$ cat src/rtl/xreg_file_if.sv
// Bundle between the MEM/WB write-back stage, the decode read ports and the
// integer register file. The register file connects through the slave modport.
interface xreg_file_if #(
  parameter int XLEN           = 32,
  parameter int XREG_ADDRWIDTH = 5
);

  // Write-back bundle from the MEM/WB pipeline register
  logic [XLEN-1:0]           wb_rd_in;
  logic                      wb_rd_en_in;
  logic [XREG_ADDRWIDTH-1:0] wb_rd_addr_in;

  // Decode-stage read ports
  logic                      rs1_en;
  logic [XREG_ADDRWIDTH-1:0] rs1_addr;
  logic [XLEN-1:0]           rs1_data;
  logic                      rs2_en;
  logic [XREG_ADDRWIDTH-1:0] rs2_addr;
  logic [XLEN-1:0]           rs2_data;

  logic [31:0]               wr_count;

  modport master (
    output wb_rd_in, wb_rd_en_in, wb_rd_addr_in,
    output rs1_en, rs1_addr, rs2_en, rs2_addr,
    input  rs1_data, rs2_data, wr_count
  );

  modport slave (
    input  wb_rd_in, wb_rd_en_in, wb_rd_addr_in,
    input  rs1_en, rs1_addr, rs2_en, rs2_addr,
    output rs1_data, rs2_data, wr_count
  );

endinterface

$ cat src/rtl/xreg_file.sv
// Integer register file x0..x31: one write-back port, two combinational read
// ports, x0 hardwired to zero. Define XREG_WB_BYPASS_EN for WB->read forwarding.
module xreg_file #(
  parameter int XLEN           = 32,
  parameter int XREG_ADDRWIDTH = 5,
  parameter int NUM_REGS       = 2 ** XREG_ADDRWIDTH
) (
  input  logic          clk,
  input  logic          rst,
  xreg_file_if.slave    xif
);

  // x0 has no storage; it is synthesised as a constant zero on the read side.
  logic [XLEN-1:0] r_regs [1:NUM_REGS-1];
  logic [31:0]     r_wr_count;

  logic            w_wr_fire;
  logic [XLEN-1:0] w_rs1_data;
  logic [XLEN-1:0] w_rs2_data;

  assign w_wr_fire = xif.wb_rd_en_in && (xif.wb_rd_addr_in != '0);

  // NOTE: the array is cleared by the async reset, so it maps to flops rather
  // than a RAM macro; architectural state must read zero while rst is high.
  always_ff @(posedge clk or posedge rst) begin
    if (rst) begin
      for (int i = 1; i < NUM_REGS; i++) begin
        r_regs[i] <= '0;
      end
      r_wr_count <= '0;
    end else if (w_wr_fire) begin
      // NOTE: non-blocking assignments keep every reader of r_regs on the
      // pre-edge value, independent of process evaluation order.
      r_regs[xif.wb_rd_addr_in] <= xif.wb_rd_in;
      r_wr_count                <= r_wr_count + 32'd1;
    end
  end

  function automatic logic [XLEN-1:0] read_port(
    input logic                      en,
    input logic [XREG_ADDRWIDTH-1:0] addr,
    input logic                      wr_fire,
    input logic [XREG_ADDRWIDTH-1:0] wr_addr,
    input logic [XLEN-1:0]           wr_data
  );
    logic [XLEN-1:0] data;
    data = '0;
    if (en && (addr != '0)) begin
`ifdef XREG_WB_BYPASS_EN
      if (wr_fire && (addr == wr_addr)) begin
        data = wr_data;
      end else begin
        data = r_regs[addr];
      end
`else
      data = r_regs[addr];
`endif
    end
    return data;
  endfunction

  // NOTE: every output of this block gets a value on every path (the function
  // starts from zero), so no latch is inferred.
  always_comb begin
    w_rs1_data = read_port(xif.rs1_en, xif.rs1_addr, w_wr_fire,
                           xif.wb_rd_addr_in, xif.wb_rd_in);
    w_rs2_data = read_port(xif.rs2_en, xif.rs2_addr, w_wr_fire,
                           xif.wb_rd_addr_in, xif.wb_rd_in);
  end

`ifndef XREG_WB_BYPASS_EN
  // Without forwarding these only qualify the write; the WB->ID hazard is
  // resolved in the pipeline.
  logic w_unused_bypass;
  assign w_unused_bypass = 1'b0;
`endif

  assign xif.rs1_data = w_rs1_data;
  assign xif.rs2_data = w_rs2_data;
  assign xif.wr_count = r_wr_count;

endmodule

$ cat src/flat_wrapper.sv
// flat-port wrapper written by rule: the top's interface ports become plain ports
module xreg_file_flat 
#(
  parameter int XLEN           = 32,
  parameter int XREG_ADDRWIDTH = 5,
  parameter int NUM_REGS       = 2 ** XREG_ADDRWIDTH
)
  (clk, rst, xif_wb_rd_in, xif_wb_rd_en_in, xif_wb_rd_addr_in, xif_rs1_en, xif_rs1_addr, xif_rs2_en, xif_rs2_addr, xif_rs1_data, xif_rs2_data, xif_wr_count);
  xreg_file_if #(.XLEN(XLEN), .XREG_ADDRWIDTH(XREG_ADDRWIDTH)) xif_i ();
  input  logic clk;
  input  logic rst;
  input wire logic [$bits(xif_i.wb_rd_in)-1:0] xif_wb_rd_in;
  input wire logic [$bits(xif_i.wb_rd_en_in)-1:0] xif_wb_rd_en_in;
  input wire logic [$bits(xif_i.wb_rd_addr_in)-1:0] xif_wb_rd_addr_in;
  input wire logic [$bits(xif_i.rs1_en)-1:0] xif_rs1_en;
  input wire logic [$bits(xif_i.rs1_addr)-1:0] xif_rs1_addr;
  input wire logic [$bits(xif_i.rs2_en)-1:0] xif_rs2_en;
  input wire logic [$bits(xif_i.rs2_addr)-1:0] xif_rs2_addr;
  output wire logic [$bits(xif_i.rs1_data)-1:0] xif_rs1_data;
  output wire logic [$bits(xif_i.rs2_data)-1:0] xif_rs2_data;
  output wire logic [$bits(xif_i.wr_count)-1:0] xif_wr_count;
  assign xif_i.wb_rd_in = xif_wb_rd_in;
  assign xif_i.wb_rd_en_in = xif_wb_rd_en_in;
  assign xif_i.wb_rd_addr_in = xif_wb_rd_addr_in;
  assign xif_i.rs1_en = xif_rs1_en;
  assign xif_i.rs1_addr = xif_rs1_addr;
  assign xif_i.rs2_en = xif_rs2_en;
  assign xif_i.rs2_addr = xif_rs2_addr;
  assign xif_rs1_data = xif_i.rs1_data;
  assign xif_rs2_data = xif_i.rs2_data;
  assign xif_wr_count = xif_i.wr_count;
  xreg_file #(.XLEN(XLEN), .XREG_ADDRWIDTH(XREG_ADDRWIDTH), .NUM_REGS(NUM_REGS)) u_core (.clk(clk), .rst(rst), .xif(xif_i));
endmodule
$ cat config.mk
export PLATFORM = asap7
export DESIGN_NAME = xreg_file_flat
export DESIGN_NICKNAME = d
export VERILOG_FILES = /design/src/rtl/xreg_file_if.sv /design/src/rtl/xreg_file.sv /design/src/flat_wrapper.sv
export SDC_FILE = /design/constraint.sdc
export NUM_CORES = 2
export LEC_CHECK = 0
export ABC_AREA = 1
export BUFFER_PORTS_ARGS = -buffer_cell BUFx4_ASAP7_75t_R
export CAP_MARGIN = 20
export CORE_MARGIN = 1.2
export CORE_UTILIZATION = 45
export CORNER = BC
export DETAILED_ROUTE_END_ITERATION = 12
export GPL_TIMING_DRIVEN = 0
export PLACE_DENSITY = 0.75
export SETUP_SLACK_MARGIN = 2.0
export SLEW_MARGIN = 30
export SYNTH_ARGS = -nofsm -noshare
export SYNTH_HDL_FRONTEND = slang
export SYNTH_SLANG_ARGS = --single-unit
$ cat constraint.sdc
# times in ps, capacitances in fF
create_clock -name clk -period 4660 [get_ports clk]
set_input_delay 233 -clock clk [delete_from_list [all_inputs] [get_ports clk]]
set_output_delay 233 -clock clk [all_outputs]
set_load 2 [all_outputs]
==> results.toml <==
[sta]
timing.max_slew.rel_slack = 0.516
finalClockSkew_ps = 9.15
report.final.slew_viol_count = 0
timing.final.hold_violations = 0
timing.final.setup_violations = 0
timing.hold.ws_ps = 48.7
final.min_clock_period_ps = 791
timing.setup.tns_ps = 0
rsz0062_at_grt = "false"
maxClockFrequency_ghz = 1.26
worstMarginPinSlew_ps = 155
finalCritPeriodShare = 0.170

[placed_design]
port_buffers = 130
detailed_place_hpwl_microns = 39200
dpl.cell_count = 9472
place.gp.congestion = 0.871

[power]
pwr-share-comb = 0.334
p_sw_w = 0.000441
p_total_w = 0.00113
power.sequential.fraction = 0.387
power-per-cell-area_mw_per_mm2 = 997
cell_internal_pwr_w = 0.000690
switching_share = 0.390
clock_power_share = 0.279
max-vdd-ir-drop_mv = 0.424
power.static_leakage_nw = 534

[worst_setup_path]
cpMaxStageDelayCell = "BUFx2_ASAP7_75t_R"
path_max_fanout = 10
path_common_cell = "NOR2x1_ASAP7_75t_R"
timing.critical_path.arrival_ps = 558
cpPeakStageDelay_ps = 52
startpoint_type = "input pin"
worstPathRequired_ps = 4427
crit_path_end_kind = "primary output"
timing_worst_setup_path_type = "input pin to primary output"
worst_path_cell_trace = "BUFx3 > NOR2x1 > BUFx3 > BUFx2 > BUFx2 > AOI21x1 > OAI21x1 > OAI21x1 > NOR2x1 > NOR2x1 > NOR2x1 > BUFx4"

[clocking]
root_buffer_master = "BUFx16f_ASAP7_75t_R"
worst_skew_pair.late_latency_ps = 87
cts_hold_buf = 0
total_clock_buffers_created_by_cts = 54
cts.htree.levels = 2
clkSlewWorstSetupHoldPaths_ps = 15
cts_num_sinks = 1024
cts_setup_buffers = 0
cts_tree = "built"
clock_tree.buffer_depth = 3
cts_resized = 0

[grt]
grt_max_degree = 45
grt_util_all_layers = 0.244
first_pass_grt_wire_length_microns = 66600
gr-total-overflow = 0
first_global_vias = 74800

[logic_synthesis]
synth.top_cells.by_area = "DFFASRHQNx1_ASAP7_75t_R (38%), NOR2x1_ASAP7_75t_R (11%), OAI21x1_ASAP7_75t_R (9.3%)"
yosys_warnings = 1
netlist_top_cells_count = "NOR2x1_ASAP7_75t_R (1276), DFFASRHQNx1_ASAP7_75t_R (1024), NAND2x1_ASAP7_75t_R (960)"
synth.lib_cells_used.distinct = 32
post-synth-top-count-cell = "NOR2x1_ASAP7_75t_R"
netlist.area_leader.share = 0.380
syn-cell-area_sq_mm = 0.00102
largest_area_contributor_in_the_synthesized_netlist = "DFFASRHQNx1_ASAP7_75t_R"
average_footprint_of_a_synthesized_cell_sq_um = 0.130
netlist_instances = 7849
synth_async_reset_ratio = 1.00
seq_area_frac_synth = 0.380
synth_top_flop_cell = "DFFASRHQNx1_ASAP7_75t_R"
ys_ff_latch = 1024

[floorplanning]
die_area_sq_mm = 0.00251
starting_density_of_the_core = 0.452
horiz_die_dim_microns = 50.1
y_dimension_of_the_die_microns = 50.1
fp-row-count = 176
placeableCoreArea_sq_mm = 0.00226
num_io_pins = 148

[detailed_routing]
initialDrtViolationCount = 3231
finalWirelength_microns = 53400
routed-via-count = 97200
post_drt_wl_per_cell_microns = 5.58
detail_route.first_pass.iterations = 6
detail-route-antenna-nets = 0
drc = 0
viasPerCell = 10.2

[final_layout]
layout.core_utilization = 0.501
number_of_antenna_repair_diodes = 0
area_delta_synth_final_pct = 10.8
num-nets-final = 9139
stdcell_count = 9574
drive_gt1_frac = 0.171

[status]
status = "finished, final reports clean"

[min_path]
min_path_type = "flop to flop"

[flow_run]
drv.max_cap_violation_count = 0
## metal layers
metal | global-route usage | up-vias | routed length (microns)
M2 | 0.417 | 49500 | 11200
M7 | 0.00973 | - | 340
M5 | 0.166 | 1106 | 6430
M6 | 0.0124 | 121 | 1290
M4 | 0.234 | 4350 | 13600
M3 | 0.406 | 15300 | 20600
M1 | - | 26900 | -
## layout make-up
cell class / count / area, sq um
tie cells: 1024 / 44.8
clock inverters: 31 / 3.72
inverters: 684 / 30.1
repair buffers: 159 / 22.6
clock buffers: 71 / 26.9
plain buffers: 661 / 49.7
flip-flops and latches: 1024 / 388
multi-input cells: 5479 / 555
well taps: 441 / 12.9
fillers: 11300 / 1130
## registers in the layout, summed over array words and instances (netlist names)
signal and count:
u_core.xif.wr_count 32, u_core.r_regs 992
## per-stage QoR
step,worst slack [ps],cell area (sq um)
floorplan,2444,1070
global placement,1695,1090
detailed placement,3907,1100
CTS,3906,1130
global route,3895,1130
finish,3869,1130
## cells by family after synthesis
kind of cell / synth area share
AOI/OAI and AO/OA: 0.304
and+or+nand+nor: 0.235
buffers and inverters: 0.0779
DFF: 0.380
xor gates and xnor gates: 0.00361
other: 0.0000428
## cells in the final DEF (no fill, tap or decap), types with 52 or more instances in the layout
cell,count
INVx1_ASAP7_75t_R,676
NAND2x1_ASAP7_75t_R,960
NOR3x1_ASAP7_75t_R,56
OA21x2_ASAP7_75t_R,290
AND2x2_ASAP7_75t_R,303
OAI22x1_ASAP7_75t_R,53
AOI21x1_ASAP7_75t_R,466
DFFASRHQNx1_ASAP7_75t_R,1024
AO21x1_ASAP7_75t_R,909
BUFx24_ASAP7_75t_R,52
BUFx2_ASAP7_75t_R,590
NOR2x1_ASAP7_75t_R,1276
AOI211x1_ASAP7_75t_R,247
OAI21x1_ASAP7_75t_R,816
TIEHIx1_ASAP7_75t_R,1024
BUFx4_ASAP7_75t_R,148
## critical path: cells and delay by family
family                 cells  cell delay, ps
buffers and inverters      5             161
AO/OA/AOI/OAI              3              54
AND/OR/NAND/NOR            4              82
## worst paths after layout
path                                                          from                             endpoint  slack, ps  depth (start not counted)
max in group asynchronous                                      rst       u_core.r_regs[722]$_DFFE_PP0P_       4234                          8
worst max register to register  u_core.xif.wr_count[2]$_DFFE_PP0P_  u_core.xif.wr_count[29]$_DFFE_PP0P_       4446                          7
worst max-delay path                               xif_rs2_addr[1]                     xif_rs2_data[16]       3869                         12
worst min-delay path            u_core.xif.wr_count[2]$_DFFE_PP0P_   u_core.xif.wr_count[2]$_DFFE_PP0P_         49                          1
worst min register to register  u_core.xif.wr_count[2]$_DFFE_PP0P_   u_core.xif.wr_count[2]$_DFFE_PP0P_         49                          1
min in group asynchronous                                      rst  u_core.xif.wr_count[30]$_DFFE_PP0P_        160                          2
## power by group through the flow
| stage | registers, W | logic, W | clock network (W) |
|---|---|---|---|
| after detailed placement | 0.000441 | 0.000358 | 0 |
| after CTS | 0.000435 | 0.000360 | 0.000307 |
| after global placement | 0.000478 | 0.000351 | 0 |
| after floorplan | 0.000454 | 0.000283 | 0 |
| final | 0.000438 | 0.000377 | 0.000315 |
| after global routing | 0.000438 | 0.000376 | 0.000317 |
Power figures use the tool's default switching activity.
